$ cat src/rtl/byte_strip_pkg.sv
// byte_strip_pkg: shared definitions for the byte_strip_n framer.
//   - K-symbol codes (8-bit, zero-extended to the symbol width on compare)
//   - framing error codes reported on ERR_CODE
//   - framer states and the symbol classes produced by byte_strip_decode
package byte_strip_pkg;

  localparam logic [7:0] K_STP = 8'hFB;
  localparam logic [7:0] K_SDP = 8'h5C;
  localparam logic [7:0] K_END = 8'hFD;
  localparam logic [7:0] K_EDB = 8'hFE;
  localparam logic [7:0] K_COM = 8'hBC;
  localparam logic [7:0] K_SKP = 8'h1C;
  localparam logic [7:0] K_IDL = 8'h7C;
  localparam logic [7:0] K_PAD = 8'hF7;

  typedef enum logic [1:0] {
    ERR_NONE  = 2'd0,
    ERR_START = 2'd1,
    ERR_END   = 2'd2,
    ERR_SYM   = 2'd3
  } err_code_t;

  typedef enum logic {
    IDLE   = 1'b0,
    PACKET = 1'b1
  } state_t;

  typedef enum logic [2:0] {
    CLS_DATA,
    CLS_START,
    CLS_END,
    CLS_FILLER,
    CLS_ILLEGAL
  } sym_class_t;

endpackage

$ cat src/rtl/byte_strip_decode.sv
// byte_strip_decode: combinational symbol classifier.
//   d         : symbol value (BITS wide)
//   dk        : 1 = control (K) symbol
//   sym_class : data / start (STP,SDP) / end (END,EDB) /
//               filler (COM,SKP,IDL) / illegal (PAD or unknown K)
module byte_strip_decode
  import byte_strip_pkg::*;
#(
  parameter int BITS = 8
) (
  input  logic [BITS-1:0] d,
  input  logic            dk,
  output sym_class_t      sym_class
);

  // K codes are 8-bit; any set bit above bit 7 makes the symbol unknown.
  logic upper_clear;
  assign upper_clear = ((d >> 8) == '0);

  always_comb begin
    // NOTE: every output gets a default first so no path leaves it unassigned,
    // which would otherwise infer a latch.
    sym_class = CLS_DATA;
    if (dk) begin
      sym_class = CLS_ILLEGAL;
      if (upper_clear) begin
        case (d[7:0])
          K_STP, K_SDP:        sym_class = CLS_START;
          K_END, K_EDB:        sym_class = CLS_END;
          K_COM, K_SKP, K_IDL: sym_class = CLS_FILLER;
          default:             sym_class = CLS_ILLEGAL;
        endcase
      end
    end
  end

endmodule

$ cat src/rtl/byte_strip_n.sv
// byte_strip_n: byte-striping framer. Takes one symbol per cycle, checks
// packet framing and releases each completed group of LANES symbols to all
// lanes in parallel.
//   CLK        : clock, rising edge
//   RESET      : synchronous reset, active-high
//   D_VALID    : D/DK carry a symbol this cycle
//   D, DK      : symbol and its K flag
//   LANE_DATA  : lane i at [i*BITS +: BITS], held until the next release
//   LANE_DK    : per-lane K flag
//   LANE_VALID : one-cycle pulse when a new group is presented
//   ERROR      : one-cycle pulse on a framing violation
//   ERR_CODE   : cause while ERROR=1, otherwise 0
//   IN_PKT     : framer is inside a packet
// Build option: define BYTE_STRIP_PAD_EN to accept an early END/EDB inside a
// packet, filling the rest of the group with PAD instead of flagging ERR_END.
module byte_strip_n
  import byte_strip_pkg::*;
#(
  parameter int LANES = 4,
  parameter int BITS  = 8
) (
  input  logic                  CLK,
  input  logic                  RESET,
  input  logic                  D_VALID,
  input  logic [BITS-1:0]       D,
  input  logic                  DK,
  output logic [LANES*BITS-1:0] LANE_DATA,
  output logic [LANES-1:0]      LANE_DK,
  output logic                  LANE_VALID,
  output logic                  ERROR,
  output logic [1:0]            ERR_CODE,
  output logic                  IN_PKT
);

  localparam int              CW   = $clog2(LANES);
  localparam logic [CW-1:0]   LAST = CW'(LANES - 1);

  state_t     state, state_nxt;
  logic [CW-1:0] cnt;
  sym_class_t sym_class;
  logic       at_last;
  logic       accept;
  logic       pad_tail;
  logic       release_grp;
  logic       err;
  err_code_t  err_code;

  logic [BITS-1:0]       shadow_d [LANES];
  logic [LANES-1:0]      shadow_k;
  logic [LANES*BITS-1:0] group_d;
  logic [LANES-1:0]      group_k;

  byte_strip_decode #(.BITS(BITS)) u_decode (
    .d         (D),
    .dk        (DK),
    .sym_class (sym_class)
  );

  assign at_last     = (cnt == LAST);
  assign release_grp = accept && (at_last || pad_tail);
  assign IN_PKT      = (state == PACKET);

  // Framing rules: decide accept / error / next state for the current symbol.
  always_comb begin
    state_nxt = state;
    accept    = 1'b0;
    pad_tail  = 1'b0;
    err       = 1'b0;
    err_code  = ERR_NONE;
    if (D_VALID) begin
      case (state)
        IDLE: begin
          case (sym_class)
            CLS_FILLER: accept = 1'b1;
            CLS_START: begin
              if (cnt == '0) begin
                accept    = 1'b1;
                state_nxt = PACKET;
              end else begin
                err      = 1'b1;
                err_code = ERR_START;
              end
            end
            CLS_END: begin
              err      = 1'b1;
              err_code = ERR_END;
            end
            default: begin
              err      = 1'b1;
              err_code = ERR_SYM;
            end
          endcase
        end
        PACKET: begin
          case (sym_class)
            CLS_DATA: accept = 1'b1;
            CLS_END: begin
              if (at_last) begin
                accept    = 1'b1;
                state_nxt = IDLE;
              end else begin
`ifdef BYTE_STRIP_PAD_EN
                accept    = 1'b1;
                pad_tail  = 1'b1;
                state_nxt = IDLE;
`else
                err      = 1'b1;
                err_code = ERR_END;
`endif
              end
            end
            CLS_START: begin
              err      = 1'b1;
              err_code = ERR_START;
            end
            default: begin
              err      = 1'b1;
              err_code = ERR_SYM;
            end
          endcase
        end
        default: state_nxt = IDLE;
      endcase
      // Any violation resynchronises to IDLE.
      if (err) state_nxt = IDLE;
    end
  end

  // Group being released: shadow slots, the current symbol at slot cnt and,
  // for an early end, PAD in every slot after it.
  always_comb begin
    group_d = '0;
    group_k = '0;
    for (int i = 0; i < LANES; i++) begin
      if (CW'(i) == cnt) begin
        group_d[i*BITS +: BITS] = D;
        group_k[i]              = DK;
      end else if (pad_tail && (CW'(i) > cnt)) begin
        group_d[i*BITS +: BITS] = BITS'(K_PAD);
        group_k[i]              = 1'b1;
      end else begin
        group_d[i*BITS +: BITS] = shadow_d[i];
        group_k[i]              = shadow_k[i];
      end
    end
  end

  always_ff @(posedge CLK) begin
    // NOTE: sequential state uses non-blocking assignments so every register
    // samples the pre-edge values regardless of statement order.
    if (RESET) state <= IDLE;
    else       state <= state_nxt;
  end

  always_ff @(posedge CLK) begin
    if (RESET) begin
      cnt        <= '0;
      // NOTE: the shadow is small and explicitly defined at reset, so it is
      // cleared element by element; larger RAM-style arrays would not be.
      for (int i = 0; i < LANES; i++) shadow_d[i] <= '0;
      shadow_k   <= '0;
      LANE_DATA  <= '0;
      LANE_DK    <= '0;
      LANE_VALID <= 1'b0;
      ERROR      <= 1'b0;
      ERR_CODE   <= 2'd0;
    end else begin
      LANE_VALID <= release_grp;
      ERROR      <= err;
      ERR_CODE   <= err_code;
      if (err) begin
        cnt <= '0;
      end else if (accept) begin
        shadow_d[cnt] <= D;
        shadow_k[cnt] <= DK;
        cnt           <= release_grp ? '0 : cnt + 1'b1;
      end
      if (release_grp) begin
        LANE_DATA <= group_d;
        LANE_DK   <= group_k;
      end
    end
  end

endmodule

$ cat config.mk
export PLATFORM = ihp-sg13g2
export DESIGN_NAME = byte_strip_n
export DESIGN_NICKNAME = d
export VERILOG_FILES = /design/src/rtl/byte_strip_pkg.sv /design/src/rtl/byte_strip_decode.sv /design/src/rtl/byte_strip_n.sv
export SDC_FILE = /design/constraint.sdc
export NUM_CORES = 1
export LEC_CHECK = 0
export BUFFER_PORTS_ARGS = -buffer_cell sg13g2_buf_2
export CAP_MARGIN = 20
export CORE_MARGIN = 22
export CORE_UTILIZATION = 55
export CTS_CLUSTER_DIAMETER = 100
export DETAILED_ROUTE_END_ITERATION = 7
export HOLD_SLACK_MARGIN = 0.1
export MAX_ROUTING_LAYER = Metal4
export PLACE_DENSITY_LB_ADDON = 0.3
export RECOVER_POWER = 50
export SETUP_SLACK_MARGIN = 0.1
export SLEW_MARGIN = 10
export SYNTH_ARGS = -nofsm -noshare
export SYNTH_HDL_FRONTEND = slang
export SYNTH_SLANG_ARGS = --single-unit
$ cat constraint.sdc
create_clock -name CLK -period 2.95 [get_ports CLK]
set_input_delay 0.295 -clock CLK [delete_from_list [all_inputs] [get_ports CLK]]
set_output_delay 0.295 -clock CLK [all_outputs]
set_load 0.02 [all_outputs]
==> flow_metrics.py, run 1 <==
metrics = {
    "grt": {
        "grt_max_degree": 17,
        "grt_pass1_vias": 2876,
        "grt_pass1_wl_mm": 18.14,
        "antenna_found_initial": 0,
        "grt-ovfl-total": 0,
        "grt_usage_pct": 9.602,
    },
    "cts": {
        "hold_buffers": 0,
        "clockRootBuffer": "buf_4",
        "cts_buffer_depth": 2,
        "path_clk_slew_ps": 30,
        "postCtsSetupBuffers": 0,
        "cts_made_buffers": 17,
        "cts_tree": "done",
        "ctsResizeCount": 0,
        "worstSkewPairLatency_ps": 330,
        "htree_levels": 4,
        "clock_sinks": 70,
    },
    "logic_synthesis": {
        "synth_top_area_share_pct": 53.63,
        "synth_area_leaders": "dfrbpq_1, nor2b_1, mux2_1",
        "synth_comb_area_leader": "simple AND/OR/NAND/NOR gates",
        "syn_inst": 365,
        "synthSimpleGateAreaFrac_pct": 25.54,
        "avgSynthCellArea_um2": 17.52,
        "muxShareOfSynthArea_pct": 7.662,
        "ys_types": 31,
        "ys_ff_latch": 70,
        "ys_warn_count": 1,
        "yosysTopAreaCell": "dfrbpq_1",
        "synth_xor_area_share_pct": 0,
        "synth-seq-area-share_pct": 53.63,
        "ys.flop_type": "dfrbpq_1",
        "netlist_area_mm2": 0.006394,
        "synth-compound-area-share_pct": 8.766,
    },
    "finish": {
        "final_common_cell": "buf_1",
        "fin_area_mm2": 0.007729,
        "layout-drive-gt1-share_pct": 7.648,
        "final_net_count": 527,
        "area_growth_pct": 20.89,
        "antenna_cells": 0,
        "layout_common_cells": "buf_1, dfrbpq_1, tiehi",
    },
    "power": {
        "power.share.switching_pct": 14.91,
        "p_leak_nw": 261.2,
        "p_seq_share_pct": 63.5,
        "internal-power_mw": 1.723,
        "switching_power_mw": 0.3019,
        "p_per_area_mw_per_mm2": 262.0,
        "peakVddDrop_mv": 2.195,
        "pwr-share-comb_pct": 3.1,
        "clockPowerShare_pct": 33.4,
    },
    "timing": {
        "fin_crit_ps": 2047,
        "slew_headroom_pct": 79.14,
        "finalSetupViolations": 0,
        "maxSlewViolCount": 0,
        "fmax_mhz": 488.5,
        "rsz0062_at_grt": "false",
        "timing.setup.tns_ps": 0,
        "fin_skew_ps": 1.986,
        "drv_fanout": 1,
        "min_period_over_period_pct": 69.39,
        "worst_slew_pin_slew_ps": 523.0,
        "hold_viol": 0,
    },
    "placed_design": {
        "place_area_mm2": 0.007376,
        "dpl.hpwl_mm": 8.796,
        "gp_congestion": 0.6224,
        "io_buffers": 52,
    },
    "detailed_routing": {
        "drc": 0,
        "drt_pre_antenna_iters": 4,
        "wl_metal2_mm": 6.224,
        "wl_metal3_mm": 4.498,
        "metal4_length_um": 449,
        "vias_per_cell": 5.249,
        "ant_nets": 0,
        "totalWireLength_mm": 11.17,
        "via_count": 2745,
        "post_drt_wl_per_cell_um": 21.36,
        "first_iter_violations": 176,
    },
    "status": {
        "violations": "fanout limit",
        "outcome": "finished with violations",
    },
    "floorplan": {
        "start_util_pct": 56.19,
        "die_x_um": 151.8,
        "fp-row-count": 28,
        "die_area_mm2": 0.02305,
        "die_h_um": 151.8,
        "taps": 0,
        "io_pins": 53,
        "core_mm2": 0.01138,
    },
    "setup_path": {
        "cp.required_ps": 3160,
        "cp-start-kind": "input pin",
        "rrSetupSlack_ps": 1210,
        "critPathKind": "in2reg",
        "worstSetupEndpointType": "flop",
        "cp_max_fo": 8,
        "arrival_ps": 2260,
    },
    "hold_path": {
        "hold_class": "in2reg",
    },
    "flow_run": {
        "drv_cap": 0,
    },
}
[power by group through the flow]
stage / registers, mW / logic (mW) / clock network (mW)
3_5_place_dp: 1.30 / 0.0615 / 0
2_1_floorplan: 1.30 / 0.0388 / 0
5_1_grt: 1.29 / 0.0704 / 0.729
6_report: 1.29 / 0.0626 / 0.676
4_1_cts: 1.29 / 0.0619 / 0.690
3_3_place_gp: 1.30 / 0.0603 / 0
[synthesized netlist by cell type (3+ instances only)]
cell,n
dfrbpq_1,70
nor2b_1,68
a21oi_1,30
nand2_1,30
nand2b_1,29
mux2_1,27
o21ai_1,21
buf_1,15
nor2_1,12
nand3b_1,10
nand2_2,9
and2_1,6
inv_1,6
a22oi_1,4
buf_4,4
nor3_1,4
buf_2,3
[registers in the layout, summed over array words and instances, names as in the netlist]
signal,count
ERR_CODE,2
shadow_k,3
LANE_VALID,1
LANE_DK,4
ERROR,1
shadow_d,24
LANE_DATA,32
IN_PKT,1
cnt,2
[routing by layer]
layer	GRT usage [%]	vias up	share of wire, %
Metal5	-	-	0
Metal4	0	0	4.0
Metal2	18.83	1163	56
Metal3	9.884	84	40
Metal1	-	1498	-
[cell type report]
cell class              count  area, um2
fillers                   572       3651
repair buffers             86      645.9
flip-flops and latches     70       3429
clock inverters            10      54.43
inverters                   6      32.66
clock buffers              17      391.9
tie cells                  70      508.0
multi-input cells         264       2667
[worst paths after layout]
check | start | endpoint | cells after the start
worst min register to register | LANE_DATA[28] | LANE_DATA[28] | 2
worst min-delay path | D[1] | shadow_d[0][1] | 3
worst max register to register | IN_PKT | LANE_DATA[5] | 9
worst max-delay path | D[6] | shadow_d[1][5] | 10
[cells by family (layout without fill, tap and decap cells)]
family	count (synthesis)	in the layout
AO/OA/AOI/OAI	59	59
buffers and inverters	30	119
flip-flops	70	70
multiplexers	27	27
other	1	70
AND/OR/NAND/NOR	178	178
[stage by stage]
stage,instances,total power [mW],util (%),hold slack (ps),setup slack [ps]
3_5_place_dp,496,1.361,64.81,295.5,674.5
3_3_place_gp,496,1.360,64.81,289.9,815.2
5_1_grt,523,2.085,67.92,141.1,724.5
4_1_cts,523,2.039,68.73,155.0,1040
6_report,523,2.025,67.92,162.9,903.1
2_1_floorplan,434,1.340,-,280.2,1352
[critical path: stages]
cell and delay, ps:
buf_1 80, buf_1 180, and2_1 120, a22oi_1 60
o21ai_1 260, a21oi_1 310, nor3_1 490, buf_1 260
nand2b_1 120, a21oi_1 70
(Power assumes the default switching activity.)
==> inputs of run 2 (changes only) <==
--- a/config.mk
+++ b/config.mk
@@ -5,6 +5,7 @@
 export SDC_FILE = /design/constraint.sdc
 export NUM_CORES = 1
 export LEC_CHECK = 0
+export ABC_AREA = 1
 export BUFFER_PORTS_ARGS = -buffer_cell sg13g2_buf_2
 export CAP_MARGIN = 20
 export CORE_MARGIN = 22
==> constraint.sdc (replaced) <==
create_clock -name CLK -period 2 [get_ports CLK]
set_input_delay 0.2 -clock CLK [delete_from_list [all_inputs] [get_ports CLK]]
set_output_delay 0.2 -clock CLK [all_outputs]
set_load 0.02 [all_outputs]
==> run 2 against run 1 <==
  * The flow still finishes with violations (fanout limit)
  * Final cell count grew 5.4%
  * Synthesized cell count is 3.0% higher
  * Critical path type unchanged
  * Sequential share of layout area rose by 0.15 points
==> flow_metrics.py, run 2 <==
metrics = {
    "status": {
        "outcome": "finished with violations",
        "violations": "fanout limit",
    },
    "setup_path": {
        "cp_slowest_cell": "dlygate4sd3_1",
        "cp.required_ps": 2210,
        "r2r-end": "LANE_DATA[22]",
        "cp_max_fo": 8,
        "arrival_ps": 2060,
        "r2r_start": "cnt[0]",
        "critPathLaunch": "D[5]",
        "crit_top_cell": "nand2_1",
        "critPathKind": "in2reg",
        "worstSetupEndpointType": "flop",
        "cp-start-kind": "input pin",
        "crit_chain": "dlygate4sd3_1 > buf_8 > nand3_1 > nand2_1 > nand2_1 > nand2_1 > nand2_1 > a21oi_2 > nand3_1 > nand2_2 > nand2_2 > nor2_2 > buf_8 > buf_4 > nand3_1 > nand2_1",
        "critical_path.max_stage_delay_ps": 380,
        "rrSetupSlack_ps": 550,
        "setup.worst_path.end": "LANE_DATA[16]",
        "rr_worst_depth": 8,
    },
    "detailed_routing": {
        "first_iter_violations": 232,
        "vias_per_cell": 5.350,
        "drt_pre_antenna_iters": 4,
        "drc": 0,
        "via_count": 2948,
        "ant_nets": 0,
        "post_drt_wl_per_cell_um": 21.75,
        "totalWireLength_mm": 11.98,
    },
    "power": {
        "p_per_area_mw_per_mm2": 390.2,
        "report.power.total_mw": 3.006,
        "p_leak_nw": 227.8,
        "peakVddDrop_mv": 6.858,
    },
    "timing": {
        "maxSlewViolCount": 0,
        "slew_headroom_pct": 87.69,
        "layout_setup_ws_ps": 158.0,
        "drv_fanout": 1,
        "fin_crit_ps": 1842,
        "timing.setup.tns_ps": 0,
        "hold_viol": 0,
        "rsz0062_at_grt": "false",
        "finalSetupViolations": 0,
        "min_period_over_period_pct": 92.10,
        "fmax_mhz": 542.9,
        "worst_slew_pin_slew_ps": 308.7,
        "fin_skew_ps": 6.271,
    },
    "cts": {
        "cts_made_buffers": 17,
        "cts_tree": "done",
        "path_clk_slew_ps": 30,
        "cts_buffer_depth": 2,
        "htree_levels": 4,
        "clockRootBuffer": "buf_4",
        "clock_sinks": 70,
        "worstSkewPairLatency_ps": 340,
    },
    "finish": {
        "layout-drive-gt1-share_pct": 8.167,
        "layout_common_cells": "nand3_1, nand2_1, buf_1",
        "final_util_pct": 71.48,
        "area_growth_pct": 25.25,
        "final_net_count": 555,
        "antenna_cells": 0,
        "top_register": "LANE_DATA",
        "final_cells": 551,
        "largestRegisters": "LANE_DATA: 32 flops, shadow_d: 24 flops, LANE_DK: 4 flops",
        "final_common_cell": "nand3_1",
        "largest_register_ffs": 32,
    },
    "placed_design": {
        "pre_cts_ws_ps": 190.5,
        "dpl.hpwl_mm": 9.241,
        "io_buffers": 52,
        "dp_cells": 506,
        "gp_congestion": 0.6101,
    },
    "grt": {
        "grt_pass1_wl_mm": 19.01,
        "grt_pass1_vias": 3040,
        "antenna_found_initial": 0,
        "grt_max_degree": 17,
        "grt-ovfl-total": 0,
        "grt_usage_pct": 10.74,
    },
    "floorplan": {
        "die_area_mm2": 0.02243,
        "taps": 0,
        "fp-row-count": 27,
        "start_util_pct": 57.07,
        "die_x_um": 149.8,
        "die_h_um": 149.8,
        "io_pins": 53,
        "core_mm2": 0.01078,
    },
    "flow_run": {
        "drv_cap": 0,
    },
    "logic_synthesis": {
        "ys_types": 23,
        "synth_top_area_share_pct": 55.75,
        "synthMostInstantiatedCell": "nand3_1",
        "yosysTopAreaCell": "dfrbpq_1",
        "synth-seq-area-share_pct": 55.75,
        "netlist_area_mm2": 0.006151,
        "ys.flop_type": "dfrbpq_1",
        "ys_ff_latch": 70,
        "avgSynthCellArea_um2": 16.36,
        "ys_warn_count": 1,
        "synth_area_leaders": "dfrbpq_1, nand3_1, nand2_1",
        "syn_inst": 376,
        "synthTopCellsByCount": "nand3_1, nand2_1, dfrbpq_1",
    },
    "hold_path": {
        "hold_class": "reg2reg",
        "hp-start": "LANE_DATA[3]",
    },
}
run 2: changes by cell type after synthesis, sizes merged, moves of 4 or more:
cell / change
nor2: +4
a21oi: -21
inv: +11
nand3b: -10
nand3: +127
nand4: +4
and2: -6
buf: +6
mux2: -27
nand2: +44
o21ai: -17
nor2b: -66
nand2b: -28
run 2: final cells by class:
cell class / instances / area [um2]
Sequential cell: 70 / 3429
Multi-Input combinational cell: 258 / 2212
Clock inverter: 10 / 54.43
Inverter: 17 / 92.53
Fill cell: 541 / 3074
Timing Repair Buffer: 109 / 1016
Clock buffer: 17 / 391.9
Tie cell: 70 / 508.0
run 2: worst min path at each step:
stage / end / slack (ps) / depth (start not counted)
2_1_floorplan: IN_PKT / 250 / 1
3_3_place_gp: LANE_DATA[1] / 280 / 2
3_5_place_dp: shadow_d[0][4] / 280 / 2
4_1_cts: shadow_d[2][3] / 290 / 2
5_1_grt: LANE_DK[2] / 300 / 2
6_report: LANE_DATA[3] / 290 / 2
run 2: what timing repair did:
item	in CTS	in global routing
gates resized for setup	0	15
setup buffers	0	7
endpoints found under the hold margin	20	0
hold buffers	11	0
endpoints found under the setup margin	0	35
run 2: report_power, final:
part	internal, mW	switching [mW]	total [mW]
clock	0.618	0.393	1.01
sequential	1.90	0.00137	1.90
combinational	0.0331	0.0636	0.0967
total	2.55	0.458	3.01
run 2: cells by family after synthesis:
kind of cell / after synthesis / synth area share (%)
compound gates: 16 / 2.506
xor+xnor: 1 / 0.2360
buf+inv: 47 / 8.112
flops: 70 / 55.75
other cells: 1 / 0.1180
simple gates: 241 / 33.27
run 2: metrics by stage:
| step | hold slack, ps | cell area [um2] |
|---|---|---|
| 2_1_floorplan | 252.7 | 6652 |
| 3_3_place_gp | 280.1 | 7013 |
| 3_5_place_dp | 283.4 | 7013 |
| 4_1_cts | 293.5 | 7639 |
| 5_1_grt | 300.8 | 7704 |
| 6_report | 288.9 | 7704 |
run 2: layer usage:
layer   vias to the layer above  wire (um)  global-route usage [%]
Metal2                     1273       6516                   20.82
Metal3                       86       4896                   11.07
Metal4                        0        570                  0.2110
Metal5                        -          0                       -
Metal1                     1589          -                       -
run 2: critical path, delay by kind of cell:
family / cells / cell delay (ps)
and+or+nand+nor: 11 / 1030
buffers and inverters: 4 / 720
AOI/OAI and AO/OA: 1 / 110
==> inputs of run 3 (changes only) <==
==> constraint.sdc (replaced) <==
create_clock -name CLK -period 2 [get_ports CLK]
set_input_delay 0.3 -clock CLK [delete_from_list [all_inputs] [get_ports CLK]]
set_output_delay 0.3 -clock CLK [all_outputs]
set_load 0.02 [all_outputs]
==> run 3 against run 2 <==
  * Routed wire length fell by 6.1%
  * Worst hold slack got worse by 120 ps
  * Clock skew down 3.8 ps
  * First-iteration DRC count down 30%
  * Die area stayed put
  * Flip-flop and latch count is the same
  * The flow still finishes with violations (fanout limit)
  * Setup slack better by 150 ps
  * Register-to-register slack lost 130 ps
  * Maximum frequency rose by 8.8%
  * Sequential share of layout area increased by 1.7 points
  * Count of clock-buffer cells in the layout unchanged
  * Combinational power down 18%
==> flow_metrics.py, run 3 (same netlist as run 2, synthesis figures left out) <==
metrics = {
    "floorplan": {
        "fp-row-count": 27,
        "die_area_mm2": 0.02243,
        "core_mm2": 0.01078,
        "die_h_um": 149.8,
        "die_x_um": 149.8,
        "start_util_pct": 57.07,
        "taps": 0,
        "io_pins": 53,
    },
    "setup_path": {
        "rrSetupSlack_ps": 420,
        "r2r-end": "LANE_DATA[29]",
        "cp-start-kind": "input pin",
        "rr_worst_depth": 9,
        "arrival_ps": 1910,
        "r2r_start": "cnt[0]",
        "critPathKind": "in2reg",
        "cp_max_fo": 8,
        "setup.worst_path.end": "LANE_DATA[29]",
        "worstSetupEndpointType": "flop",
        "critPathLaunch": "D[4]",
        "cp.required_ps": 2210,
    },
    "timing": {
        "worst_slew_pin_slew_ps": 303.3,
        "timing.setup.tns_ps": 0,
        "finalSetupViolations": 0,
        "maxSlewViolCount": 0,
        "hold_viol": 0,
        "slew_headroom_pct": 87.91,
        "rsz0062_at_grt": "false",
        "fmax_mhz": 590.8,
        "fin_crit_ps": 1693,
        "layout_setup_ws_ps": 307.3,
        "fin_skew_ps": 2.484,
        "min_period_over_period_pct": 84.64,
        "drv_fanout": 1,
    },
    "finish": {
        "fill_cells": 516,
        "layout-drive-gt1-share_pct": 7.635,
        "layout_common_cells": "nand3_1, nand2_1, buf_1",
        "final_net_count": 541,
        "final_common_cell": "nand3_1",
        "area_growth_pct": 20.74,
        "largestRegisters": "LANE_DATA: 32 flops, shadow_d: 24 flops, LANE_DK: 4 flops",
        "antenna_cells": 0,
        "top_register": "LANE_DATA",
        "largest_register_ffs": 32,
        "fin_area_mm2": 0.007426,
        "final_util_pct": 68.91,
    },
    "placed_design": {
        "place_area_mm2": 0.007047,
        "dpl.hpwl_mm": 8.831,
        "io_buffers": 52,
        "gp_congestion": 0.6159,
        "pre_cts_ws_ps": 68.37,
    },
    "detailed_routing": {
        "wl_metal2_mm": 6.221,
        "drt_pre_antenna_iters": 4,
        "totalWireLength_mm": 11.25,
        "metal4_length_um": 373,
        "wl_metal3_mm": 4.658,
        "post_drt_wl_per_cell_um": 20.96,
        "first_iter_violations": 163,
        "ant_nets": 0,
        "via_count": 2910,
        "drc": 0,
        "vias_per_cell": 5.419,
    },
    "power": {
        "report.power.total_mw": 2.978,
        "peakVddDrop_mv": 6.793,
        "p_leak_nw": 246.8,
        "p_per_area_mw_per_mm2": 401.1,
    },
    "status": {
        "outcome": "finished with violations",
        "violations": "fanout limit",
    },
    "cts": {
        "clock_sinks": 70,
        "cts_made_buffers": 17,
        "cts_buffer_depth": 2,
        "hold_buffers": 1,
        "postCtsSetupBuffers": 0,
        "cts_tree": "done",
        "ctsResizeCount": 0,
        "clockRootBuffer": "buf_4",
        "worstSkewPairLatency_ps": 330,
        "htree_levels": 4,
        "path_clk_slew_ps": 30,
    },
    "grt": {
        "grt-ovfl-total": 0,
        "grt_usage_pct": 10.26,
        "grt_busiest_layer": "Metal2",
        "grt.metal3_usage_pct": 10.84,
        "use_metal2_pct": 19.75,
        "antenna_found_initial": 0,
        "grt_max_degree": 17,
        "grt_pass1_wl_mm": 18.41,
        "metal4_usage_pct": 0,
        "grt_pass1_vias": 3009,
    },
    "flow_run": {
        "drv_cap": 0,
    },
    "hold_path": {
        "hold_class": "in2reg",
    },
}
[run 3: layout make-up]
type | instances | area [um2] | area share [%]
flip-flops and latches | 70 | 3429 | 46.18
multi-input cells | 258 | 2212 | 29.78
repair buffers | 95 | 738.5 | 9.944
tie cells | 70 | 508.0 | 6.841
clock buffers | 17 | 391.9 | 5.277
inverters | 17 | 92.53 | 1.246
clock inverters | 10 | 54.43 | 0.7330
[run 3: report_power, final]
group          internal [mW]  switching, mW  total (mW)
sequential              1.90        0.00147        1.90
clock                  0.617          0.383        1.00
combinational         0.0184         0.0605      0.0790
total                   2.53          0.445        2.98
[run 3: worst max-delay path: stages]
cell     delay [ps]
buf_1           140
nand3_1         140
nor2_1          100
nand4_1         160
a21oi_2         120
nand3_1         130
nand2_2         100
nand2_2          90
nor2_2          140
buf_1           160
buf_1           150
nand3_1         110
nand2_1          60
[run 3: worst min path at each step]
stage	from	end	cells past startpoint
after floorplan	shadow_d[0][0]	shadow_d[0][0]	2
after CTS	D_VALID	cnt[0]	3
final	D_VALID	cnt[0]	3
after global placement	LANE_DATA[0]	LANE_DATA[0]	2
after global routing	D_VALID	cnt[0]	3
after detailed placement	LANE_DATA[12]	LANE_DATA[12]	2
[run 3: metal layers]
| metal | vias to the layer above | part of all wire, % |
|---|---|---|
| Metal5 | - | 0 |
| Metal4 | 0 | 3.3 |
| Metal3 | 79 | 41 |
| Metal2 | 1268 | 55 |
| Metal1 | 1563 | - |
[run 3: metrics by stage]
| stage | hold slack [ps] | instances |
|---|---|---|
| global route | 158.6 | 537 |
| detailed placement | 282.9 | 509 |
| floorplan | 270.2 | 445 |
| global placement | 279.1 | 509 |
| CTS | 161.0 | 537 |
| finish | 170.8 | 537 |
